Note: the PDK is modified. The flow below ran on IHP SG13G2 with a modified .lib file, in which the cells' delays, pin capacitances and power were randomly rescaled. The results are therefore not those of the original IHP SG13G2. The other PDK files (.lef, .gds, wire RC) are unchanged.

$ cat config.mk
export PLATFORM = ihp-sg13g2
export DESIGN_NAME = avg_ram_ctrl_flat
export DESIGN_NICKNAME = d
export VERILOG_FILES = /design/src/rtl/avg_ram_ctrl_pkg.sv /design/src/rtl/avg_ram_ctrl_if.sv /design/src/rtl/ctrl_addr_cnt.sv /design/src/rtl/avg_ram_ctrl.sv /design/src/flat_wrapper.sv
export SDC_FILE = /design/constraint.sdc
export NUM_CORES = 1
export LEC_CHECK = 0
export BUFFER_PORTS_ARGS = -buffer_cell sg13g2_buf_1
export CORE_MARGIN = 24
export CORE_UTILIZATION = 30
export DETAILED_ROUTE_END_ITERATION = 10
export LIB_FILES = /design/modified/sg13g2_stdcell_typ_1p20V_25C.lib
export PLACE_DENSITY_LB_ADDON = 0.2
export SYNTH_ARGS = -nofsm -noshare
export SYNTH_HDL_FRONTEND = slang
export SYNTH_SLANG_ARGS = --single-unit
$ cat constraint.sdc
create_clock -name clk_2 -period 1.1 [get_ports clk_2]
set_input_delay 0.055 -clock clk_2 [delete_from_list [all_inputs] [get_ports clk_2]]
set_output_delay 0.055 -clock clk_2 [all_outputs]
set_load 0.02 [all_outputs]
$ cat src/rtl/avg_ram_ctrl_pkg.sv
// rtl/avg_ram_ctrl_pkg.sv - shared types and default constants for the FIFO-averager-RAM controller
package avg_ram_ctrl_pkg;

    // Controller states; the explicit encoding keeps the state register width fixed.
    typedef enum logic [2:0] {
        IDLE  = 3'd0,
        READ  = 3'd1,
        LOAD  = 3'd2,
        WRITE = 3'd3,
        HALT  = 3'd4
    } state_t;

    localparam int DEF_BYTES_PER_WORD = 4;
    localparam int DEF_RAM_DEPTH      = 512;

endpackage

$ cat src/rtl/avg_ram_ctrl_if.sv
// rtl/avg_ram_ctrl_if.sv - FIFO/averager/RAM control bundle with controller and environment modports
//
// Signals:
//   empty_flag  FIFO empty (environment -> controller)
//   rd_fifo     one-cycle FIFO pop strobe
//   zero_sel    averager starts a new word (zero + byte)
//   acc_en      averager captures FIFO data
//   byte_idx    index of the byte being loaded
//   wr_ram      one-cycle RAM write strobe
//   ram_addr    RAM write address
//   ram_full    RAM filled and controller halted
interface avg_ram_ctrl_if
    import avg_ram_ctrl_pkg::*;
#(
    parameter int BYTES_PER_WORD = DEF_BYTES_PER_WORD,
    parameter int RAM_DEPTH      = DEF_RAM_DEPTH,
    parameter int ADDR_W         = $clog2(RAM_DEPTH)
) ();

    logic                              empty_flag;
    logic                              rd_fifo;
    logic                              zero_sel;
    logic                              acc_en;
    logic [$clog2(BYTES_PER_WORD)-1:0] byte_idx;
    logic                              wr_ram;
    logic [ADDR_W-1:0]                 ram_addr;
    logic                              ram_full;

    modport master (
        input  empty_flag,
        output rd_fifo, zero_sel, acc_en, byte_idx, wr_ram, ram_addr, ram_full
    );

    modport slave (
        output empty_flag,
        input  rd_fifo, zero_sel, acc_en, byte_idx, wr_ram, ram_addr, ram_full
    );

endinterface

$ cat src/rtl/ctrl_addr_cnt.sv
// rtl/ctrl_addr_cnt.sv - byte index and RAM address counters for the averager controller
//
// Ports:
//   clk_i, resetn_i      clock and synchronous active-low reset
//   byte_inc_i/clr_i     advance / restart the byte index
//   addr_inc_i/wrap_i    advance / return-to-zero the RAM address
//   byte_idx_o           current byte index
//   ram_addr_o           current RAM address
//   last_byte_o          byte index is at the final byte of a word
//   last_addr_o          RAM address is at the final word
module ctrl_addr_cnt
    import avg_ram_ctrl_pkg::*;
#(
    parameter int BYTES_PER_WORD = DEF_BYTES_PER_WORD,
    parameter int RAM_DEPTH      = DEF_RAM_DEPTH,
    parameter int ADDR_W         = $clog2(RAM_DEPTH),
    parameter int BIDX_W         = $clog2(BYTES_PER_WORD)
) (
    input  logic              clk_i,
    input  logic              resetn_i,
    input  logic              byte_inc_i,
    input  logic              byte_clr_i,
    input  logic              addr_inc_i,
    input  logic              addr_wrap_i,
    output logic [BIDX_W-1:0] byte_idx_o,
    output logic [ADDR_W-1:0] ram_addr_o,
    output logic              last_byte_o,
    output logic              last_addr_o
);

    localparam logic [BIDX_W-1:0] LAST_BYTE = BIDX_W'(BYTES_PER_WORD - 1);
    localparam logic [ADDR_W-1:0] LAST_ADDR = ADDR_W'(RAM_DEPTH - 1);

    logic [BIDX_W-1:0] byte_idx_q, byte_idx_d;
    logic [ADDR_W-1:0] ram_addr_q, ram_addr_d;

    always_comb begin
        byte_idx_d = byte_idx_q;
        if (byte_clr_i) begin
            byte_idx_d = '0;
        end else if (byte_inc_i) begin
            byte_idx_d = byte_idx_q + BIDX_W'(1);
        end
    end

    always_comb begin
        ram_addr_d = ram_addr_q;
        if (addr_wrap_i) begin
            ram_addr_d = '0;
        end else if (addr_inc_i) begin
            ram_addr_d = ram_addr_q + ADDR_W'(1);
        end
    end

    always_ff @(posedge clk_i) begin
        if (!resetn_i) begin
            byte_idx_q <= '0;
            ram_addr_q <= '0;
        end else begin
            byte_idx_q <= byte_idx_d;
            ram_addr_q <= ram_addr_d;
        end
    end

    assign byte_idx_o  = byte_idx_q;
    assign ram_addr_o  = ram_addr_q;
    assign last_byte_o = (byte_idx_q == LAST_BYTE);
    assign last_addr_o = (ram_addr_q == LAST_ADDR);

endmodule

$ cat src/rtl/avg_ram_ctrl.sv
// rtl/avg_ram_ctrl.sv - FIFO -> averager -> RAM controller with configurable word length and RAM depth
//
// Ports:
//   clk_2     sole clock, rising edge
//   reset_n   synchronous active-low reset
//   bus       avg_ram_ctrl_if.master: empty_flag in; rd_fifo, zero_sel, acc_en,
//             byte_idx, wr_ram, ram_addr, ram_full out
//
// Build option AVG_RAM_CTRL_WRAP_EN: when defined the RAM address wraps to 0
// after the last word; when undefined the controller halts with ram_full=1.
module avg_ram_ctrl
    import avg_ram_ctrl_pkg::*;
#(
    parameter int BYTES_PER_WORD = DEF_BYTES_PER_WORD,
    parameter int RAM_DEPTH      = DEF_RAM_DEPTH,
    parameter int ADDR_W         = $clog2(RAM_DEPTH)
) (
    input  logic             clk_2,
    input  logic             reset_n,
    avg_ram_ctrl_if.master   bus
);

    localparam int BIDX_W = $clog2(BYTES_PER_WORD);

    state_t            state_q;
    logic              rd_fifo_q;
    logic              acc_en_q;
    logic              zero_sel_q;
    logic              wr_ram_q;
    logic [BIDX_W-1:0] byte_idx;
    logic [ADDR_W-1:0] ram_addr;
    logic              last_byte;
    logic              last_addr;
    logic              in_load;
    logic              in_write;
    logic              addr_wrap;

    assign in_load  = (state_q == LOAD);
    assign in_write = (state_q == WRITE);

`ifdef AVG_RAM_CTRL_WRAP_EN
    assign addr_wrap = in_write && last_addr;
`else
    assign addr_wrap = 1'b0;
`endif

    ctrl_addr_cnt #(
        .BYTES_PER_WORD (BYTES_PER_WORD),
        .RAM_DEPTH      (RAM_DEPTH),
        .ADDR_W         (ADDR_W),
        .BIDX_W         (BIDX_W)
    ) u_cnt (
        .clk_i       (clk_2),
        .resetn_i    (reset_n),
        .byte_inc_i  (in_load && !last_byte),
        .byte_clr_i  (in_load && last_byte),
        .addr_inc_i  (in_write && !last_addr),
        .addr_wrap_i (addr_wrap),
        .byte_idx_o  (byte_idx),
        .ram_addr_o  (ram_addr),
        .last_byte_o (last_byte),
        .last_addr_o (last_addr)
    );

`ifndef AVG_RAM_CTRL_WRAP_EN
    logic ram_full_q;
`endif

    // Strobes are registered alongside the state transition so each one is
    // high exactly while the FSM sits in the matching state.
    always_ff @(posedge clk_2) begin
        if (!reset_n) begin
            state_q    <= IDLE;
            rd_fifo_q  <= 1'b0;
            acc_en_q   <= 1'b0;
            zero_sel_q <= 1'b0;
            wr_ram_q   <= 1'b0;
`ifndef AVG_RAM_CTRL_WRAP_EN
            ram_full_q <= 1'b0;
`endif
        end else begin
            rd_fifo_q  <= 1'b0;
            acc_en_q   <= 1'b0;
            zero_sel_q <= 1'b0;
            wr_ram_q   <= 1'b0;
            case (state_q)
                IDLE: begin
                    if (!bus.empty_flag) begin
                        state_q   <= READ;
                        rd_fifo_q <= 1'b1;
                    end
                end
                READ: begin
                    // byte_idx is stable through READ and LOAD, so it decides zero_sel here.
                    state_q    <= LOAD;
                    acc_en_q   <= 1'b1;
                    zero_sel_q <= (byte_idx == '0);
                end
                LOAD: begin
                    if (last_byte) begin
                        state_q  <= WRITE;
                        wr_ram_q <= 1'b1;
                    end else begin
                        state_q <= IDLE;
                    end
                end
                WRITE: begin
`ifdef AVG_RAM_CTRL_WRAP_EN
                    state_q <= IDLE;
`else
                    if (last_addr) begin
                        state_q    <= HALT;
                        ram_full_q <= 1'b1;
                    end else begin
                        state_q <= IDLE;
                    end
`endif
                end
                HALT: begin
                    state_q <= HALT;
                end
                default: begin
                    state_q <= IDLE;
                end
            endcase
        end
    end

    assign bus.rd_fifo  = rd_fifo_q;
    assign bus.acc_en   = acc_en_q;
    assign bus.zero_sel = zero_sel_q;
    assign bus.wr_ram   = wr_ram_q;
    assign bus.byte_idx = byte_idx;
    assign bus.ram_addr = ram_addr;
`ifdef AVG_RAM_CTRL_WRAP_EN
    assign bus.ram_full = 1'b0;
`else
    assign bus.ram_full = ram_full_q;
`endif

endmodule

$ cat src/flat_wrapper.sv
// flat-port wrapper written by rule: the top's interface ports become plain ports
module avg_ram_ctrl_flat import avg_ram_ctrl_pkg::*;
#(
    parameter int BYTES_PER_WORD = DEF_BYTES_PER_WORD,
    parameter int RAM_DEPTH      = DEF_RAM_DEPTH,
    parameter int ADDR_W         = $clog2(RAM_DEPTH)
)
  (clk_2, reset_n, bus_empty_flag, bus_rd_fifo, bus_zero_sel, bus_acc_en, bus_byte_idx, bus_wr_ram, bus_ram_addr, bus_ram_full);
  avg_ram_ctrl_if #(.BYTES_PER_WORD(BYTES_PER_WORD), .RAM_DEPTH(RAM_DEPTH), .ADDR_W(ADDR_W)) bus_i ();
  input  logic clk_2;
  input  logic reset_n;
  input wire logic [$bits(bus_i.empty_flag)-1:0] bus_empty_flag;
  output wire logic [$bits(bus_i.rd_fifo)-1:0] bus_rd_fifo;
  output wire logic [$bits(bus_i.zero_sel)-1:0] bus_zero_sel;
  output wire logic [$bits(bus_i.acc_en)-1:0] bus_acc_en;
  output wire logic [$bits(bus_i.byte_idx)-1:0] bus_byte_idx;
  output wire logic [$bits(bus_i.wr_ram)-1:0] bus_wr_ram;
  output wire logic [$bits(bus_i.ram_addr)-1:0] bus_ram_addr;
  output wire logic [$bits(bus_i.ram_full)-1:0] bus_ram_full;
  assign bus_i.empty_flag = bus_empty_flag;
  assign bus_rd_fifo = bus_i.rd_fifo;
  assign bus_zero_sel = bus_i.zero_sel;
  assign bus_acc_en = bus_i.acc_en;
  assign bus_byte_idx = bus_i.byte_idx;
  assign bus_wr_ram = bus_i.wr_ram;
  assign bus_ram_addr = bus_i.ram_addr;
  assign bus_ram_full = bus_i.ram_full;
  avg_ram_ctrl #(.BYTES_PER_WORD(BYTES_PER_WORD), .RAM_DEPTH(RAM_DEPTH), .ADDR_W(ADDR_W)) u_core (.clk_2(clk_2), .reset_n(reset_n), .bus(bus_i));
endmodule
$ cat ihp-sg13g2_excerpts/config.mk
# Some lines of ihp-sg13g2/config.mk
# The design's config.mk overrides what is set with ?=.
export DONT_USE_CELLS += \
sg13g2_lgcp_1 \
sg13g2_sighold \
sg13g2_slgcp_1 \
sg13g2_dfrbp_2
export IO_PLACER_V ?= Metal2
export IO_PLACER_H ?= Metal3
export MIN_ROUTING_LAYER    ?= Metal2
export MAX_ROUTING_LAYER    ?= Metal5
$ cat ihp-sg13g2_excerpts/tech.lef
# Some lines of ihp-sg13g2/lef/sg13g2_tech.lef
LAYER Metal1
  TYPE ROUTING ;
  DIRECTION HORIZONTAL ;
  PITCH 0.42 ;
  WIDTH 0.16 ;
END Metal1
LAYER Metal2
  TYPE ROUTING ;
  DIRECTION VERTICAL ;
  PITCH 0.48 ;
  WIDTH 0.20 ;
END Metal2
LAYER Metal3
  TYPE ROUTING ;
  DIRECTION HORIZONTAL ;
  PITCH 0.42 ;
  WIDTH 0.20 ;
END Metal3
LAYER Metal4
  TYPE ROUTING ;
  DIRECTION VERTICAL ;
  PITCH 0.48 ;
  WIDTH 0.20 ;
END Metal4
LAYER Metal5
  TYPE ROUTING ;
  DIRECTION HORIZONTAL ;
  PITCH 0.42 ;
  WIDTH 0.20 ;
END Metal5
# Some lines of ihp-sg13g2/lef/sg13g2_stdcell.lef
SITE CoreSite
  CLASS CORE ;
  SIZE 0.48 BY 3.78 ;
END CoreSite
$ cat ihp-sg13g2_excerpts/setRC.tcl
# Some lines of ihp-sg13g2/setRC.tcl
# Resistance in kohm and capacitance in pF, per um of wire. Final timing uses extracted values instead.
set_layer_rc -layer Metal2 -resistance 2.53519E-03 -capacitance 1.69121E-04
set_layer_rc -layer Metal3 -resistance 1.54329E-03 -capacitance 1.82832E-04
set_layer_rc -layer Metal4 -resistance 6.31424E-04 -capacitance 1.66454E-04
set_layer_rc -layer Metal5 -resistance 6.84051E-04 -capacitance 8.57431E-05
set_wire_rc -signal -resistance 2.07259E-03 -capacitance 1.73072E-04
set_wire_rc -clock -resistance 2.48603E-03 -capacitance 1.44812E-04
$ cat ihp-sg13g2_excerpts/modified/cells.lib
/* modified .lib: these are not the original PDK's values */
/* An excerpt, not the whole library; the values are the modified ones that the flow read. Cells:
   for some kinds of gate, the type with the most instances after synthesis of the first run. It
   also covers part of the worst setup path after synthesis of the first run. Some of that path's
   arcs have their delay table, with only the index points near the path's slews and loads. The
   other tables are samples, cut to their first index points. Everything else is left out. */
/* /design/modified/sg13g2_stdcell_typ_1p20V_25C.lib (modified) */
library (sg13g2_stdcell_typ_1p20V_25C) {
  delay_model : table_lookup;
  capacitive_load_unit (1,pf);
  leakage_power_unit : "1pW";
  time_unit : "1ns";
  voltage_unit : "1V";
  input_threshold_pct_fall : 50;
  input_threshold_pct_rise : 50;
  nom_voltage : 1.2;
  output_threshold_pct_fall : 50;
  output_threshold_pct_rise : 50;
  slew_lower_threshold_pct_fall : 20;
  slew_lower_threshold_pct_rise : 20;
  slew_upper_threshold_pct_fall : 80;
  slew_upper_threshold_pct_rise : 80;
  power_lut_template (POWER_7x7ds1) {
    variable_1 : input_transition_time;
    variable_2 : total_output_net_capacitance;
  }
  lu_table_template (TIMING_DELAY_7x7ds1) {
    variable_1 : input_net_transition;
    variable_2 : total_output_net_capacitance;
  }
  power_lut_template (passive_POWER_7x1ds1) {
    variable_1 : input_transition_time;
  }
  cell (sg13g2_a21oi_1) {
    area : 9.072;
    cell_leakage_power : 162.557;
    pin (Y) {
      direction : "output";
      function : "!((A1*A2)+B1)";
      timing () {
        related_pin : "A1";
        timing_sense : negative_unate;
        timing_type : combinational;
        cell_rise (TIMING_DELAY_7x7ds1) {
          index_1 ("0.0186, 0.0966, 0.174");
          index_2 ("0.001, 0.0234, 0.039");
          values ( \
            "0.0539467, 0.205508, 0.309046", \
            "0.083545, 0.242836, 0.346862", \
            "0.0997471, 0.27422, 0.379569" \
          );
        }
      }
      internal_power () {
        related_pin : "B1";
        rise_power (POWER_7x7ds1) {
          index_1 ("0.0186, 0.0966, 0.174");
          index_2 ("0.001, 0.0234, 0.039");
          values ( \
            "0.00145515, 0.00174549, 0.00171871", \
            "0.00141658, 0.00158401, 0.00161517", \
            "0.00151651, 0.00153434, 0.00157295" \
          );
        }
      }
    }
    pin (A1) {
      direction : "input";
      capacitance : 0.00367698;
      rise_capacitance : 0.00364282;
      fall_capacitance : 0.00371114;
    }
    pin (A2) {
      direction : "input";
      capacitance : 0.00372038;
      rise_capacitance : 0.0037769;
      fall_capacitance : 0.00366386;
    }
    pin (B1) {
      direction : "input";
      capacitance : 0.00351151;
      rise_capacitance : 0.00359754;
      fall_capacitance : 0.0034255;
    }
  }
  cell (sg13g2_and3_1) {
    area : 12.7008;
    cell_leakage_power : 302.124;
    pin (X) {
      direction : "output";
      function : "(A*B*C)";
      timing () {
        related_pin : "C";
        timing_sense : positive_unate;
        timing_type : combinational;
        cell_rise (TIMING_DELAY_7x7ds1) {
          index_1 ("0.0966, 0.174, 0.3294");
          index_2 ("0.001, 0.0234");
          values ( \
            "0.11616, 0.18305", \
            "0.134446, 0.202618", \
            "0.162342, 0.233145" \
          );
        }
      }
    }
    pin (A) {
      direction : "input";
      capacitance : 0.00268786;
      rise_capacitance : 0.00268032;
      fall_capacitance : 0.0026954;
    }
    pin (B) {
      direction : "input";
      capacitance : 0.00266527;
      rise_capacitance : 0.00270992;
      fall_capacitance : 0.00262063;
    }
    pin (C) {
      direction : "input";
      capacitance : 0.00267383;
      rise_capacitance : 0.00273121;
      fall_capacitance : 0.00261645;
    }
  }
  cell (sg13g2_buf_16) {
    area : 45.36;
    cell_leakage_power : 2382.87;
    pin (X) {
      direction : "output";
      function : "A";
      timing () {
        related_pin : "A";
        timing_sense : positive_unate;
        timing_type : combinational;
        cell_rise (TIMING_DELAY_7x7ds1) {
          index_1 ("0.0186, 0.0966");
          index_2 ("0.001, 0.3744");
          values ( \
            "0.0374996, 0.0870611", \
            "0.0627187, 0.11308" \
          );
        }
      }
    }
    pin (A) {
      direction : "input";
      capacitance : 0.0163679;
      rise_capacitance : 0.0166424;
      fall_capacitance : 0.0160934;
    }
  }
  cell (sg13g2_dfrbpq_1) {
    area : 48.9888;
    cell_leakage_power : 1163.98;
    pin (Q) {
      direction : "output";
      function : "IQ";
      timing () {
        related_pin : "CLK";
        timing_sense : non_unate;
        timing_type : rising_edge;
        cell_rise (TIMING_DELAY_7x7ds1) {
          index_1 ("0.0186, 0.0966");
          index_2 ("0.001, 0.0234, 0.039");
          values ( \
            "0.173506, 0.245927, 0.294008", \
            "0.21521, 0.288269, 0.336479" \
          );
        }
      }
    }
    pin (CLK) {
      direction : "input";
      capacitance : 0.0034344;
      rise_capacitance : 0.00368199;
      fall_capacitance : 0.00314555;
      internal_power () {
        rise_power (passive_POWER_7x1ds1) {
          index_1 ("0.0186, 0.0966");
          values ( \
            "0.00607574, 0.00586328" \
          );
        }
      }
    }
    pin (D) {
      direction : "input";
      capacitance : 0.00176033;
      rise_capacitance : 0.00174782;
      fall_capacitance : 0.00177285;
    }
    pin (RESET_B) {
      direction : "input";
      capacitance : 0.00630746;
      rise_capacitance : 0.00631977;
      fall_capacitance : 0.00629719;
    }
    ff (IQ,IQN) {
      clear : "RESET_B'";
      clocked_on : "CLK";
      next_state : "D";
    }
  }
  cell (sg13g2_inv_1) {
    area : 5.4432;
    cell_leakage_power : 82.5342;
    pin (Y) {
      direction : "output";
      function : "!(A)";
      timing () {
        related_pin : "A";
        timing_sense : negative_unate;
        timing_type : combinational;
        cell_rise (TIMING_DELAY_7x7ds1) {
          index_1 ("0.0186, 0.0966, 0.174");
          index_2 ("0.001, 0.0234");
          values ( \
            "0.0222099, 0.0916887", \
            "0.0430201, 0.137569", \
            "0.053416, 0.173912" \
          );
        }
      }
    }
    pin (A) {
      direction : "input";
      capacitance : 0.0031542;
      rise_capacitance : 0.00321112;
      fall_capacitance : 0.00309728;
    }
  }
  cell (sg13g2_nand2_1) {
    area : 7.2576;
    cell_leakage_power : 168.178;
    pin (Y) {
      direction : "output";
      function : "!(A*B)";
    }
    pin (A) {
      direction : "input";
      capacitance : 0.00279935;
      rise_capacitance : 0.00283981;
      fall_capacitance : 0.00275889;
    }
    pin (B) {
      direction : "input";
      capacitance : 0.00288878;
      rise_capacitance : 0.00300315;
      fall_capacitance : 0.00277439;
    }
  }
  cell (sg13g2_nand4_1) {
    area : 10.8864;
    pin (Y) {
      direction : "output";
      function : "!(A*B*C*D)";
      timing () {
        related_pin : "A";
        timing_sense : negative_unate;
        timing_type : combinational;
        cell_fall (TIMING_DELAY_7x7ds1) {
          index_1 ("0.174, 0.3294");
          index_2 ("0.001, 0.0234, 0.039");
          values ( \
            "0.0823794, 0.245223, 0.345451", \
            "0.103733, 0.293887, 0.399102" \
          );
        }
      }
    }
    pin (A) {
      direction : "input";
      capacitance : 0.0027849;
      rise_capacitance : 0.0028154;
      fall_capacitance : 0.00275439;
    }
    pin (B) {
      direction : "input";
      capacitance : 0.00292003;
      rise_capacitance : 0.00301377;
      fall_capacitance : 0.00282628;
    }
    pin (C) {
      direction : "input";
      capacitance : 0.0029382;
      rise_capacitance : 0.00304427;
      fall_capacitance : 0.00283213;
    }
    pin (D) {
      direction : "input";
      capacitance : 0.00290936;
      rise_capacitance : 0.00302763;
      fall_capacitance : 0.0027911;
    }
  }
  cell (sg13g2_nor2_1) {
    area : 7.2576;
    cell_leakage_power : 126.044;
    pin (Y) {
      direction : "output";
      function : "!(A+B)";
      internal_power () {
        related_pin : "B";
        rise_power (POWER_7x7ds1) {
          index_1 ("0.0186, 0.0966, 0.174");
          index_2 ("0.001, 0.0234, 0.039");
          values ( \
            "0.00152439, 0.00180951, 0.00181122", \
            "0.00146746, 0.00163666, 0.0016609", \
            "0.00157262, 0.00162156, 0.00163455" \
          );
        }
      }
    }
    pin (A) {
      direction : "input";
      capacitance : 0.00328393;
      rise_capacitance : 0.00325315;
      fall_capacitance : 0.00331471;
    }
    pin (B) {
      direction : "input";
      capacitance : 0.00315258;
      rise_capacitance : 0.00323219;
      fall_capacitance : 0.00307297;
    }
  }
  cell (sg13g2_nor3_2) {
    area : 16.3296;
    pin (Y) {
      direction : "output";
      function : "!(A+B+C)";
      timing () {
        related_pin : "B";
        timing_sense : negative_unate;
        timing_type : combinational;
        cell_rise (TIMING_DELAY_7x7ds1) {
          index_1 ("0.0966, 0.174, 0.3294");
          index_2 ("0.001, 0.0468");
          values ( \
            "0.0785344, 0.262669", \
            "0.0913484, 0.285714", \
            "0.107199, 0.329715" \
          );
        }
      }
    }
    pin (A) {
      direction : "input";
      capacitance : 0.00622047;
      rise_capacitance : 0.00614942;
      fall_capacitance : 0.00629151;
    }
    pin (B) {
      direction : "input";
      capacitance : 0.00621194;
      rise_capacitance : 0.00621016;
      fall_capacitance : 0.00621372;
    }
    pin (C) {
      direction : "input";
      capacitance : 0.0060176;
      rise_capacitance : 0.0062026;
      fall_capacitance : 0.00583258;
    }
  }
  cell (sg13g2_o21ai_1) {
    area : 9.072;
    cell_leakage_power : 255.813;
    pin (Y) {
      direction : "output";
      function : "!((A1+A2)*B1)";
      timing () {
        related_pin : "A1";
        timing_sense : negative_unate;
        timing_type : combinational;
        cell_fall (TIMING_DELAY_7x7ds1) {
          index_1 ("0.0186, 0.0966, 0.174");
          index_2 ("0.001, 0.0234");
          values ( \
            "0.0361473, 0.11028", \
            "0.0571055, 0.137713", \
            "0.0701111, 0.160912" \
          );
        }
      }
    }
    pin (A1) {
      direction : "input";
      capacitance : 0.00377614;
      rise_capacitance : 0.00387988;
      fall_capacitance : 0.00367239;
    }
    pin (A2) {
      direction : "input";
      capacitance : 0.00374147;
      rise_capacitance : 0.00395084;
      fall_capacitance : 0.0035321;
    }
    pin (B1) {
      direction : "input";
      capacitance : 0.00359479;
      rise_capacitance : 0.00369557;
      fall_capacitance : 0.003494;
    }
  }
  cell (sg13g2_or2_2) {
    area : 10.8864;
    cell_leakage_power : 179.887;
    pin (X) {
      direction : "output";
      function : "(A+B)";
      timing () {
        related_pin : "A";
        timing_sense : positive_unate;
        timing_type : combinational;
        cell_rise (TIMING_DELAY_7x7ds1) {
          index_1 ("0.0186, 0.0966, 0.174");
          index_2 ("0.001, 0.0468");
          values ( \
            "0.0459384, 0.095349", \
            "0.0746042, 0.124545", \
            "0.0941864, 0.145606" \
          );
        }
      }
    }
    pin (A) {
      direction : "input";
      capacitance : 0.00304555;
      rise_capacitance : 0.00303102;
      fall_capacitance : 0.0030601;
    }
    pin (B) {
      direction : "input";
      capacitance : 0.0028317;
      rise_capacitance : 0.00289668;
      fall_capacitance : 0.00276671;
    }
  }
  cell (sg13g2_tiehi) {
    area : 7.2576;
    cell_leakage_power : 92.9058;
    pin (L_HI) {
      direction : "output";
      function : "1";
    }
  }
  cell (sg13g2_xor2_1) {
    area : 14.5152;
    cell_leakage_power : 316.037;
    pin (X) {
      direction : "output";
      function : "(A^B)";
      timing () {
        related_pin : "A";
        timing_sense : non_unate;
        timing_type : combinational;
        cell_rise (TIMING_DELAY_7x7ds1) {
          index_1 ("0.0186, 0.0966, 0.174");
          index_2 ("0.001, 0.0234, 0.039");
          values ( \
            "0.0434574, 0.141094, 0.207964", \
            "0.0646313, 0.165588, 0.232676", \
            "0.077589, 0.186206, 0.253856" \
          );
        }
      }
    }
    pin (A) {
      direction : "input";
      capacitance : 0.00637725;
      rise_capacitance : 0.00645315;
      fall_capacitance : 0.00630134;
    }
    pin (B) {
      direction : "input";
      capacitance : 0.00570053;
      rise_capacitance : 0.00579061;
      fall_capacitance : 0.00561044;
    }
  }
}
The following results are with the modified .lib, not the original.
### Yosys cells after proc, flatten, opt, wreduce, memory -nomap -nowiden

Cells that the tools add are included.

| storage, ports and cells | value |
|---|---|
| register bits after elaboration | 19 |
| output and inout port bits | 16 |

| operators by class | value |
|---|---|
| muxes and demuxes | 7 |
| bitwise operators | 1 |
| add/sub/neg operators | 2 |
| reductions and logical operators | 12 |
| eq/ne operators | 7 |

Operators with widths:

| cell | number |
|---|---|
| case mux 3 bit (5 select lines) | 1 |
| adder 9 x 1 -> 9 bit (second input constant) | 1 |
| == test 9 bit (second input constant) | 1 |
| AND reduction 2 bit | 4 |
| == test 3 x 2 -> 1 bit (second input constant) | 2 |
| two-way mux 3 bit | 2 |
| == test 3 x 1 -> 1 bit (second input constant) | 1 |
| == test 3 bit (second input constant) | 1 |
| logical AND 1 bit | 3 |
| zero test 3 bit | 1 |
| two-way mux 1 bit | 3 |
| adder 2 x 1 -> 2 bit (second input constant) | 1 |
| == test 2 bit (second input constant) | 1 |
| zero test 1 bit | 2 |
| zero test 2 bit | 1 |
| two-way mux 2 bit | 1 |
| != test 2 bit (second input constant) | 1 |
| OR reduction 2 bit | 1 |
| NOT 1 bit | 1 |

### Depth between registers and ports, before layout

Gate-level depths: netlist of the first run.

| depth | value |
|---|---|
| depth in word-level cells | 3 |
| mapped depth | 5 |

### By module

From an unflattened synthesis of the first run, not the netlist that was laid out.

| second synthesis, totals | value |
|---|---|
| cells, all modules | 91 |
| area total of the unflattened synthesis | 1651.1 sq um |

Modules (own cells, without submodules):

| module | area an instance (sq um) | times used | cells an instance | sequential area each (sq um) |
|---|---|---|---|---|
| ctrl_addr_cnt | 1007.0 | 1 | 58 | 538.9 |
| avg_ram_ctrl | 644.1 | 1 | 33 | 391.9 |

### Least setup slack after synthesis of the first run

OpenSTA, ideal clock, no wires.

| timing path | value |
|---|---|
| path type | register to register |
| from | register u_core.u_cnt.ram_addr_q[2] (netlist: u_core.u_cnt.ram_addr_o[2]) |
| to | register u_core.u_cnt.ram_addr_q[6] (netlist: u_core.u_cnt.ram_addr_o[6]) |
| data arrival time | 0.798 ns |
| data required time | 0.967 ns |
| stages on the path, launching flop included | 5 |
| buffers on the path | 0 |
| library setup time | 0.133 ns |
| slack | 0.169 ns |
| cells stage by stage | dfrbpq_1 nand4_1 nor3_2 and3_1 o21ai_1 |

| between the ends | value |
|---|---|
| word-level cells in the longest chain between the ends | 3 |
| elaborated cells on any way between the ends | 4 |
| classes of those cells | add/sub: 1; eq/ne: 1; reduce/logical: 2 |

RTL lines:

| what | RTL line | source |
|---|---|---|
| start, declared | ctrl_addr_cnt.sv:35 | `logic [ADDR_W-1:0] ram_addr_q, ram_addr_d;` |
| start signal, assigned | ctrl_addr_cnt.sv:61 | `ram_addr_q <= ram_addr_d;` |
| parallel branches: the longest is 3 deep, another holds adder 9 x 1 -> 9 bit | -- |  |

Several ways; the timed one is not identified.
A chain may end at the register's enable or synchronous reset.

### Worst setup path after layout of the first run

| timing path | value |
|---|---|
| from | register u_core.u_cnt.ram_addr_q[3] (netlist: u_core.u_cnt.ram_addr_o[3]) |
| to | register u_core.u_cnt.ram_addr_q[7] (netlist: u_core.u_cnt.ram_addr_o[7]) |

The elaborated chain is that of the path after synthesis.

### Cells and area after synthesis of the first run, for the excerpt's cell types

Cells by type:

| cell | number | area (sq um) |
|---|---|---|
| dfrbpq_1 | 19 | 930.8 |
| nor2_1 | 16 | 116.1 |
| a21oi_1 | 8 | 72.6 |
| nand2_1 | 7 | 50.8 |
| inv_1 | 5 | 27.2 |
| nand4_1 | 4 | 43.5 |
| and3_1 | 3 | 38.1 |
| o21ai_1 | 3 | 27.2 |
| nor3_2 | 2 | 32.7 |
| xor2_1 | 2 | 29.0 |
| buf_16 | 1 | 45.4 |
| or2_2 | 1 | 10.9 |
| tiehi | 1 | 7.3 |
| types not in the excerpt (11) | 21 | 215.9 |
| all cells | 93 | 1647.4 |

### Worst setup path after synthesis of the first run, arc by arc

OpenSTA, ideal clock, no wires.

| start of the path | value |
|---|---|
| path type | register to register |
| launch clock arrival | 0.0000 ns |

Arcs:

| cell | arc | transitions | slew at the input (ns) | output load (pF) | arc delay (ns) | arrival at the output (ns) |
|---|---|---|---|---|---|---|
| dfrbpq_1 | CLK->Q | rise->rise | 0.0000 | 0.0387 | 0.2829 | 0.2829 |
| nand4_1 | A->Y | rise->fall | 0.1824 | 0.0154 | 0.1890 | 0.4719 |
| nor3_2 | B->Y | fall->rise | 0.1755 | 0.0128 | 0.1415 | 0.6134 |
| and3_1 | C->X | rise->rise | 0.1142 | 0.0071 | 0.1387 | 0.7522 |
| o21ai_1 | A1->Y | rise->fall | 0.0454 | 0.0018 | 0.0460 | 0.7981 |

| end of the path | value |
|---|---|
| data arrival time | 0.7981 ns |
| data required time | 0.9667 ns |
| slack | 0.1686 ns |

The following results are with the modified .lib, not the original.
==> run metrics, run 1 <==
run status finished, final reports clean; WP data arrival 0.94 ns; Worst Tran Pin Value 0.1905 ns; Port Buffer Count 18; Core ar. around 0.0050 mm²; total negative slack 0 ns; Leakage Power 318.6 nW; Startpoint Class flip-flop; global-route usage over all layers 0.03093; global-route wire length before repair 4773 µm; top library cells by usage in the layout, fill and taps aside 22 x sg13g2_buf_1, 19 x sg13g2_dfrbpq_1, 19 x sg13g2_tiehi, 16 x sg13g2_nor2_1, 8 x sg13g2_a21oi_1; HPWL after detailed placement 2367 µm; CTS tree built; hold violation total from the final report 0; leading cell type in the layout, fill and taps excluded sg13g2_buf_1; clock insertion delay at the later pin of the skew report 0.12 ns; Req. time, crit path 1.07 ns; number of buffers created by CTS 5; ANT nets after route 0; via count normalized by instance count 5.226; endpoint class of the critical path flip-flop; H-tree level count 2; final net count about 140; unique cell type count in the Yosys netlist 24; detailed-route DRC error count 0; aggregate routed wire length 2927 µm; starting density of the core 0.3276; vias in the first global route 769; Pwr Density 445.8 mW/mm²; mean instance size in the synthesized netlist 17.71 µm²; count of pins on the block boundary 19; Tightest Hold Check Type in2reg; Post-Syn Instances 93; final clock period utilization by the worst path 0.8845; total of fill cells in the finished design 334; 1st-iter DRT viols 37; synth-to-layout area growth 19.71%; vias 716; post-CTS clock slew at the launch and capture registers of the worst setup and hold paths 0.03 ns; setup-violating endpoint count in the final report 0; Post-CTS Setup Bufs 0; post-synthesis sequential area ratio 0.5650; WS Path Type reg2reg; Well-Tap Cells 0; yosys synthesis warning count 1; highest ir drop seen on vdd 2844 µV; number of maximum-capacitance violations 0; Max Clock Freq 1028 MHz; Initial DRT Pass Iterations 4; Clock Root Buffer sg13g2_buf_4; Final Critical Period 0.9729 ns; Max transition margin 0.9240; multi-input combinational cell area 629.6 µm²; die outline area between 0.01 and 0.015 mm²; total power 0.0008792 W; Setup Skew 0.001800 ns; number of antenna violations at the first check in global routing 0; Hold-fix buffers, CTS 0; CTS max path bufs 2; max-fanout violation count 0; Max FO, Critical Path 6; fraction of final layout cells sized beyond drive strength 1 0.07299; Antenna Cells 0; per-cell routed wire length 21.36 µm; die width 122.1 µm; final count of pins violating max slew 0; RSZ-0062 raised after global routing no; number of flip-flops and latches in the synthesized netlist 19; final estimated routing congestion in global placement 0.4588; pin count of the biggest net entering global routing 9; vertical extent of the die 122.1 µm; post-synthesis instance area about 0.0016 mm²; FF/Latch Area slightly above 900 µm²; clock tree sinks 19; Site Rows 18; post-cts sizing count 0; global route total overflow 0
-- critical path, cell delays in order, from the launching register on --
cell	delay [ns]
sg13g2_dfrbpq_1	0.25
sg13g2_nand4_1	0.20
sg13g2_nor4_2	0.20
sg13g2_nor2_1	0.06
sg13g2_nor3_1	0.11
-- sequential cells by signal (all words and copies together), names as in the netlist --
name	cells
u_core.bus.zero_sel	1
u_core.state_q	3
u_core.u_cnt.ram_addr_o	9
u_core.bus.wr_ram	1
u_core.bus.acc_en	1
u_core.bus.rd_fifo	1
u_core.bus.ram_full	1
u_core.u_cnt.byte_idx_o	2
-- cell type report --
| cell class | instances | area share |
|---|---|---|
| multi-input combinational | 66 | 0.3192 |
| clock buffer | 6 | 0.04416 |
| timing repair buffer | 22 | 0.08096 |
| inverter | 5 | 0.01380 |
| sequential | 19 | 0.4719 |
| tie | 19 | 0.06992 |
-- metal layers --
layer	vias up	wire length (µm)	global-route usage
Metal5	-	0	0
Metal4	0	2	0
Metal1	406	-	-
Metal3	2	1378	0.05362
Metal2	308	1545	0.07207
-- cells in the mapped netlist --
master / instances / share of area
sg13g2_dfrbpq_1: 19 / 0.56
sg13g2_nor2_1: 16 / 0.070
sg13g2_a21oi_1: 8 / 0.044
sg13g2_nand2_1: 7 / 0.031
sg13g2_nor3_1: 6 / 0.033
sg13g2_inv_1: 5 / 0.017
sg13g2_nand4_1: 4 / 0.026
sg13g2_and2_1: 3 / 0.017
sg13g2_and3_1: 3 / 0.023
sg13g2_nand3_1: 3 / 0.017
sg13g2_o21ai_1: 3 / 0.017
sg13g2_nor2b_1: 2 / 0.011
sg13g2_nor3_2: 2 / 0.020
sg13g2_xor2_1: 2 / 0.018
sg13g2_a21o_1: 1 / 0.0077
sg13g2_a22oi_1: 1 / 0.0066
sg13g2_and4_1: 1 / 0.0088
sg13g2_buf_1: 1 / 0.0044
sg13g2_buf_16: 1 / 0.028
sg13g2_nand2b_1: 1 / 0.0055
sg13g2_nand3b_1: 1 / 0.0077
sg13g2_nor4_2: 1 / 0.013
sg13g2_or2_2: 1 / 0.0066
sg13g2_tiehi: 1 / 0.0044
-- cells by family after synthesis --
kind of cell,after synthesis,synth area share
AND/OR/NAND/NOR,51,0.2897
flip-flops,19,0.5650
AO/OA/AOI/OAI,13,0.07487
buffers and inverters,7,0.04846
XOR/XNOR,2,0.01762
other,1,0.004405
-- power breakdown --
part           internal (W)  switching, W
clock              0.000134      0.000175
sequential         0.000522    0.00000533
combinational    0.00000803     0.0000333
total              0.000665      0.000214
-- path summary, 6_finish.rpt --
path	start	end	slack, ns	depth (start not counted)
worst min register to register	u_core.bus.ram_full$_SDFFE_PN0P_	u_core.bus.ram_full$_SDFFE_PN0P_	0.32	2
worst max register to register	u_core.u_cnt.ram_addr_o[3]$_SDFFE_PN0P_	u_core.u_cnt.ram_addr_o[7]$_SDFFE_PN0P_	0.13	4
worst max-delay path	u_core.u_cnt.ram_addr_o[3]$_SDFFE_PN0P_	u_core.u_cnt.ram_addr_o[7]$_SDFFE_PN0P_	0.13	4
worst min-delay path	bus_empty_flag	u_core.bus.rd_fifo$_SDFF_PN0_	0.08	3
-- per-stage QoR --
stage | instance area (µm²) | hold slack (ns) | setup slack (ns) | utilization | instances
6_report | 1972 | 0.08434 | 0.1271 | 0.3921 | 137
5_1_grt | 1972 | 0.08184 | 0.03642 | 0.3921 | 137
4_1_cts | 1972 | 0.07687 | 0.1110 | 0.3921 | 137
3_5_place_dp | 1885 | 0.2075 | 0.1217 | 0.3748 | 131
3_3_place_gp | 1885 | 0.2072 | 0.1608 | 0.3748 | 131
2_1_floorplan | 1778 | 0.1465 | 0.1686 | - | 111
Note: power is estimated with default switching activity, not from simulation.
==> run 2, diff against run 1 <==
--- a/config.mk
+++ b/config.mk
@@ -6,6 +6,8 @@
 export NUM_CORES = 1
 export LEC_CHECK = 0
 export BUFFER_PORTS_ARGS = -buffer_cell sg13g2_buf_1
+export CELL_PAD_IN_SITES_DETAIL_PLACEMENT = 0
+export CELL_PAD_IN_SITES_GLOBAL_PLACEMENT = 1
 export CORE_MARGIN = 24
 export CORE_UTILIZATION = 30
 export DETAILED_ROUTE_END_ITERATION = 10
The following results are with the modified .lib, not the original.
==> run 2 against run 1 <==
Largest cell class unchanged. Setup slack gained 0.014 ns. Critical path type unchanged. Register-to-register slack is essentially flat. Clock-buffer cell count is the same. Clock skew grew 0.0010 ns. First-iteration DRC count shrank 27%. Highest routed layer unchanged. Worst hold slack lost 0.0080 ns. Non-clock buffer count grew 1. Total power shrank 0.15%. Sequential cell count is the same. Fmax grew 1.4%.
==> run metrics, run 2 (same netlist as run 1, synthesis figures left out) <==
setup-violating endpoint count in the final report 0 (unchanged); CTS max path bufs 2 (unchanged); delay contributed by the slowest stage of the critical path 0.25 ns (about the same); area post-placement 0.001892 mm² (was 0.001885 mm²); synth-to-layout area growth 20.15% (was 19.71%); slowest cell on the critical path sg13g2_dfrbpq_1 (unchanged); Max transition margin 0.9238 (was 0.9240); Leakage Power 314.4 nW (was 318.6 nW); Req. time, crit path 1.10 ns (was 1.07 ns); clock tree sinks 19 (unchanged); endpoint class of the critical path flip-flop (unchanged); Pwr Density 443.4 mW/mm² (was 445.8 mW/mm²); pin count of the biggest net entering global routing 9 (unchanged); die outline area 0.01491 mm² (unchanged); HPWL after detailed placement 2243 µm (was 2367 µm); Initial DRT Pass Iterations 4 (unchanged); number of antenna violations at the first check in global routing 0 (unchanged); multi-input combinational cell area 629.6 µm² (unchanged); fraction of final layout cells sized beyond drive strength 1 0.07246 (was 0.07299); clock insertion delay at the later pin of the skew report 0.12 ns (about the same); Clock Root Buffer sg13g2_buf_4 (unchanged); final count of pins violating max slew 0 (unchanged); total of fill cells in the finished design 338 (was 334); vias in the first global route 697 (was 769); Max Clock Freq 1042 MHz (was 1028 MHz); max FFs per register 9 (unchanged); max-fanout violation count 0 (unchanged); top library cells by usage in the layout, fill and taps aside 23 x sg13g2_buf_1, 19 x sg13g2_dfrbpq_1, 19 x sg13g2_tiehi, 16 x sg13g2_nor2_1, 8 x sg13g2_a21oi_1 (was 22 x sg13g2_buf_1, 19 x sg13g2_dfrbpq_1, 19 x sg13g2_tiehi, 16 x sg13g2_nor2_1, 8 x sg13g2_a21oi_1); Core ar. 0.005030 mm² (unchanged); total negative slack 0 ns (unchanged); CTS tree built (unchanged); Site Rows 18 (unchanged); Well-Tap Cells 0 (unchanged); detailed-route DRC error count 0 (unchanged); Tightest Hold Check Type in2reg (unchanged); final clock period utilization by the worst path 0.8721 (was 0.8845); Startpoint Class flip-flop (unchanged); leading cell type in the layout, fill and taps excluded sg13g2_buf_1 (unchanged); Hold-fix buffers, CTS 0 (unchanged); Port Buffer Count 18 (unchanged); number of buffers created by CTS 5 (unchanged); Worst Tran Pin Value 0.1911 ns (was 0.1905 ns); post-cts sizing count 0 (unchanged); Post-CTS Setup Bufs 0 (unchanged); Non-Filler Cell Area, Final 0.001980 mm² (was 0.001972 mm²); highest ir drop seen on vdd 2442 µV (was 2844 µV); global-route wire length before repair 4240 µm (was 4773 µm); count of pins on the block boundary 19 (unchanged); run status finished, final reports clean (unchanged); cells along the critical path nand4_1 > nor3_2 > and3_1 > o21ai_1 (was nand4_1 > nor4_2 > nor2_1 > nor3_1); WS Path Type reg2reg (unchanged); Antenna Cells 0 (unchanged); global route total overflow 0 (unchanged); final net count 142 (was 141); hold violation total from the final report 0 (unchanged); aggregate routed wire length 2817 µm (was 2927 µm); H-tree level count 2 (unchanged); Final Critical Period 0.9593 ns (was 0.9729 ns); starting density of the core 0.3276 (unchanged); WP data arrival 0.95 ns (was 0.94 ns); ANT nets after route 0 (unchanged); number of maximum-capacitance violations 0 (unchanged); Setup Skew 0.002817 ns (was 0.001800 ns); register-to-register setup slack 0.14 ns (was 0.13 ns); post-CTS clock slew at the launch and capture registers of the worst setup and hold paths 0.03 ns (about the same); global-route usage over all layers 0.02791 (was 0.03093); die width 122.1 µm (unchanged); 1st-iter DRT viols 27 (was 37); FF/Latch Area 930.8 µm² (unchanged); RSZ-0062 raised after global routing no (unchanged); per-cell routed wire length 20.41 µm (was 21.36 µm); via count normalized by instance count 5.152 (was 5.226); vertical extent of the die 122.1 µm (unchanged); Max FO, Critical Path 6 (unchanged); vias 711 (was 716); final estimated routing congestion in global placement 0.4545 (was 0.4588)
run 2: worst max-delay path: cells and delay by family (launching register included):
| family | cells | cell delay (ns) |
|---|---|---|
| AND/OR/NAND/NOR | 3 | 0.53 |
| flip-flops | 1 | 0.25 |
| AO/OA/AOI/OAI | 1 | 0.05 |
run 2: cell type report:
type | count | share of cell area
Timing Repair Buffer | 23 | 0.08433
Multi-Input combinational cell | 66 | 0.3181
Sequential cell | 19 | 0.4702
Inverter | 5 | 0.01375
Clock buffer | 6 | 0.04400
Tie cell | 19 | 0.06966
run 2: through the flow:
step / cells / hold WS (ns) / total power, W / setup slack [ns] / util
CTS: 138 / 0.07580 / 0.0008924 / 0.1323 / 0.3936
global placement: 132 / 0.2027 / 0.0005735 / 0.1605 / 0.3763
floorplan: 111 / 0.1465 / 0.0005643 / 0.1686 / -
finish: 138 / 0.07630 / 0.0008778 / 0.1407 / 0.3936
global route: 138 / 0.07659 / 0.0009226 / 0.02230 / 0.3936
detailed placement: 132 / 0.2086 / 0.0005733 / 0.1432 / 0.3763
run 2: worst paths after layout:
kind,start,to,depth (start not counted)
setup / recovery,u_core.u_cnt.ram_addr_o[3]$_SDFFE_PN0P_,u_core.u_cnt.ram_addr_o[6]$_SDFFE_PN0P_,4
hold reg to reg,u_core.bus.ram_full$_SDFFE_PN0P_,u_core.bus.ram_full$_SDFFE_PN0P_,2
setup reg to reg,u_core.u_cnt.ram_addr_o[3]$_SDFFE_PN0P_,u_core.u_cnt.ram_addr_o[6]$_SDFFE_PN0P_,4
hold / removal,bus_empty_flag,u_core.bus.rd_fifo$_SDFF_PN0_,3
run 2: power by group:
group	switching [W]	internal [W]	total, W
Clock	0.000175	0.000134	0.000309
Sequential	0.00000531	0.000522	0.000528
Combinational	0.0000326	0.00000803	0.0000406
Total	0.000213	0.000665	0.000878
run 2: metal layers:
layer	wire [µm]	GRT usage	vias to the layer above
Metal1	-	-	404
Metal2	1525	0.06950	305
Metal3	1278	0.04497	2
Metal4	13	0	0
Metal5	0	0	-
==> run 3, diff against run 2 <==
--- a/config.mk
+++ b/config.mk
@@ -11,8 +11,10 @@
 export CORE_MARGIN = 24
 export CORE_UTILIZATION = 30
 export DETAILED_ROUTE_END_ITERATION = 10
+export HOLD_SLACK_MARGIN = 0.06
 export LIB_FILES = /design/modified/sg13g2_stdcell_typ_1p20V_25C.lib
 export PLACE_DENSITY_LB_ADDON = 0.2
 export SYNTH_ARGS = -nofsm -noshare
 export SYNTH_HDL_FRONTEND = slang
+export SYNTH_HIERARCHICAL = 1
 export SYNTH_SLANG_ARGS = --single-unit
The following results are with the modified .lib, not the original.
==> run 3 against run 2 <==
Utilization grew 2.9 points. Fmax decreased by 4.1%. Clock power is essentially flat. Non-clock buffer count is 11 higher. Clock skew barely moved. Die area rose by 0.13%. Sequential cell count stayed put. Sequential power about the same. Critical endpoint is now u_core/u_cnt/ram_addr_o[4]$_SDFFE_PP0P_. Sequential share of layout area fell by 3.2 points. Total power up 0.34%. Setup slack worse by 0.041 ns.
==> run metrics, run 3 <==
WS Path Type reg2reg (unchanged); global-route usage over all layers 0.02953 (was 0.02791); leading cell type in the layout, fill and taps excluded sg13g2_buf_1 (unchanged); max FFs per register 9 (unchanged); die outline area 0.01493 mm² (was 0.01491 mm²); CTS tree built (unchanged); Pwr Density 414.2 mW/mm² (was 443.4 mW/mm²); aggregate routed wire length 2883 µm (was 2817 µm); post-synthesis sequential area ratio 0.5637 (was 0.5650); biggest area contributors in the synthesized netlist sg13g2_dfrbpq_1 56%, sg13g2_nor2_1 5.3%, sg13g2_mux2_1 4.4% (was sg13g2_dfrbpq_1 56%, sg13g2_nor2_1 7.0%, sg13g2_a21oi_1 4.4%); Max Clock Freq 999.7 MHz (was 1042 MHz); Well-Tap Cells 0 (unchanged); hold violation total from the final report 0 (unchanged); pin count of the biggest net entering global routing 7 (was 9); Core ar. 0.005030 mm² (unchanged); total of fill cells in the finished design 341 (was 338); area fraction of the dominant cell type after synthesis 0.5637 (was 0.5650); cell type with the highest aggregate area in the netlist sg13g2_dfrbpq_1 (unchanged); mean instance size in the synthesized netlist 18.14 µm² (was 17.71 µm²); via count normalized by instance count 4.986 (was 5.152); Leakage Power 300.3 nW (was 314.4 nW); Max FO, Critical Path 4 (was 6); CTS max path bufs 2 (unchanged); Max transition margin 0.9131 (was 0.9238); wire length on Metal3 1347 µm (was 1278 µm); vias in the first global route 789 (was 697); Antenna Cells 0 (unchanged); top library cells by usage in the layout, fill and taps aside 34 x sg13g2_buf_1, 19 x sg13g2_dfrbpq_1, 19 x sg13g2_tiehi, 12 x sg13g2_nor2_1, 6 x sg13g2_buf_4 (was 23 x sg13g2_buf_1, 19 x sg13g2_dfrbpq_1, 19 x sg13g2_tiehi, 16 x sg13g2_nor2_1, 8 x sg13g2_a21oi_1); Req. time, crit path 1.08 ns (was 1.10 ns); number of flip-flops and latches in the synthesized netlist 19 (unchanged); highest ir drop seen on vdd 1231 µV (was 2442 µV); die width 122.2 µm (was 122.1 µm); endpoint class of the critical path flip-flop (unchanged); unique cell type count in the Yosys netlist 27 (was 24); per-cell routed wire length 19.48 µm (was 20.41 µm); total negative slack 0 ns (unchanged); clock tree sinks 19 (unchanged); multi-input combinational cell area 675.0 µm² (was 629.6 µm²); yosys synthesis warning count 5 (was 1); post-layout worst setup margin 0.09971 ns (was 0.1407 ns); worst setup slack before clock tree synthesis 0.05622 ns (was 0.1432 ns); Port Buffer Count 18 (unchanged); Hold-fix buffers, CTS 0 (unchanged); ANT nets after route 0 (unchanged); final estimated routing congestion in global placement 0.4734 (was 0.4545); fraction of final layout cells sized beyond drive strength 1 0.1149 (was 0.07246); final clock period utilization by the worst path 0.9094 (was 0.8721); RSZ-0062 raised after global routing no (unchanged); Setup Skew 0.003106 ns (was 0.002817 ns); FF/Latch Area 930.8 µm² (unchanged); most frequent cells after synthesis 19 x sg13g2_dfrbpq_1, 12 x sg13g2_nor2_1, 6 x sg13g2_nor3_1 (was 19 x sg13g2_dfrbpq_1, 16 x sg13g2_nor2_1, 8 x sg13g2_a21oi_1); top flip-flop cell by instance count after synthesis sg13g2_dfrbpq_1 (unchanged); count of pins on the block boundary 19 (unchanged); final net count 152 (was 142); library cell with the highest instance count after synthesis sg13g2_dfrbpq_1 (unchanged); number of antenna violations at the first check in global routing 0 (unchanged); Startpoint Class flip-flop (unchanged); starting density of the core 0.3283 (was 0.3276); global-route wire length before repair 4629 µm (was 4240 µm); detailed-route DRC error count 0 (unchanged); Post-Syn Instances 91 (was 93); Site Rows 18 (unchanged); max-fanout violation count 0 (unchanged); H-tree level count 2 (unchanged); synth-to-layout area growth 28.79% (was 20.15%); run status finished, final reports clean (unchanged); vertical extent of the die 122.2 µm (was 122.1 µm); setup-violating endpoint count in the final report 0 (unchanged); Clock Root Buffer sg13g2_buf_4 (unchanged); Tightest Hold Check Type in2reg (unchanged); final count of pins violating max slew 0 (unchanged); total length of routed Metal4 wires 18 µm (was 13 µm); Final Critical Period 1.000 ns (was 0.9593 ns); post-CTS clock slew at the launch and capture registers of the worst setup and hold paths 0.03 ns (about the same); clock insertion delay at the later pin of the skew report 0.12 ns (about the same); vias 738 (was 711); wire length on Metal2 1516 µm (was 1525 µm); WP data arrival 0.98 ns (was 0.95 ns); number of buffers created by CTS 5 (unchanged); 1st-iter DRT viols 26 (was 27); HPWL after detailed placement 2302 µm (was 2243 µm); global route total overflow 0 (unchanged); Worst Tran Pin Value 0.2180 ns (was 0.1911 ns); Initial DRT Pass Iterations 4 (unchanged); post-synthesis instance area 0.001651 mm² (was 0.001647 mm²); number of maximum-capacitance violations 0 (unchanged)
run 3: cell count changes after synthesis, moves of 3 or more:
cell,previous run,this run
sg13g2_and3_1,3,0
sg13g2_nor2_1,16,12
sg13g2_mux2_1,0,4
sg13g2_a21oi_1,8,5
run 3: path summary, 6_finish.rpt:
path / startpoint / end / slack [ns] / cells after the start
setup / recovery: u_core/u_cnt/ram_addr_o[4]$_SDFFE_PP0P_ / u_core/u_cnt/ram_addr_o[4]$_SDFFE_PP0P_ / 0.1 / 8
setup reg to reg: u_core/u_cnt/ram_addr_o[4]$_SDFFE_PP0P_ / u_core/u_cnt/ram_addr_o[4]$_SDFFE_PP0P_ / 0.1 / 8
hold / removal: bus_empty_flag / u_core/bus.rd_fifo$_SDFF_PN0_ / 0.09 / 3
hold reg to reg: u_core/state_q[0]$_SDFFE_PN0P_ / u_core/bus.acc_en$_SDFF_PN0_ / 0.31 / 2
run 3: metal layers:
layer   vias to the layer above  share of wire  global-route usage
Metal5                        -              0                   0
Metal4                        0         0.0062                   0
Metal3                        8           0.47             0.05164
Metal2                      318           0.53             0.06821
Metal1                      412              -                   -
run 3: metrics by stage:
step	util	power (W)	instances	area (µm²)	hold slack (ns)
final	0.4228	0.0008808	148	2126	0.09187
after global routing	0.4228	0.0009297	148	2126	0.1035
after CTS	0.4170	0.0008925	144	2097	0.09370
after detailed placement	0.3997	0.0005778	138	2010	0.2221
after global placement	0.3997	0.0005778	138	2010	0.2158
after floorplan	-	0.0005641	109	1800	0.1506
run 3: layout make-up:
class,instances,share of cell area
Sequential cell,19,0.4377
Multi-Input combinational cell,63,0.3174
Timing Repair Buffer,34,0.1160
Tie cell,21,0.07167
Clock buffer,6,0.04096
Inverter,5,0.01621
run 3: cell families (layout without fill, tap and decap cells):
family,Yosys count,count (layout),share of synthesized area
simple gates,46,46,0.2626
buf+inv,6,45,0.02527
compound gates,7,7,0.03846
mux,4,4,0.04396
other cells,3,21,0.01319
xor+xnor,6,6,0.05275
flops,19,19,0.5637
run 3: repair_timing:
| action | in CTS | in global routing |
|---|---|---|
| gates resized for setup | 0 | 0 |
| setup buffers | 0 | 4 |
| endpoints found under the setup margin | 0 | 4 |
run 3: power breakdown:
group	switching [W]	internal [W]
Combinational	0.0000370	0.0000116
Clock	0.000172	0.000134
Sequential	0.00000323	0.000522
Total	0.000212	0.000668
run 3: critical path, stage by stage (launching register included):
cell	delay (ns)
sg13g2_dfrbpq_1	0.23
sg13g2_nand4_1	0.16
sg13g2_nor3_2	0.14
sg13g2_nor3_2	0.06
sg13g2_buf_1	0.06
sg13g2_nand3_1	0.05
sg13g2_buf_1	0.05
sg13g2_o21ai_1	0.04
sg13g2_a21oi_1	0.07
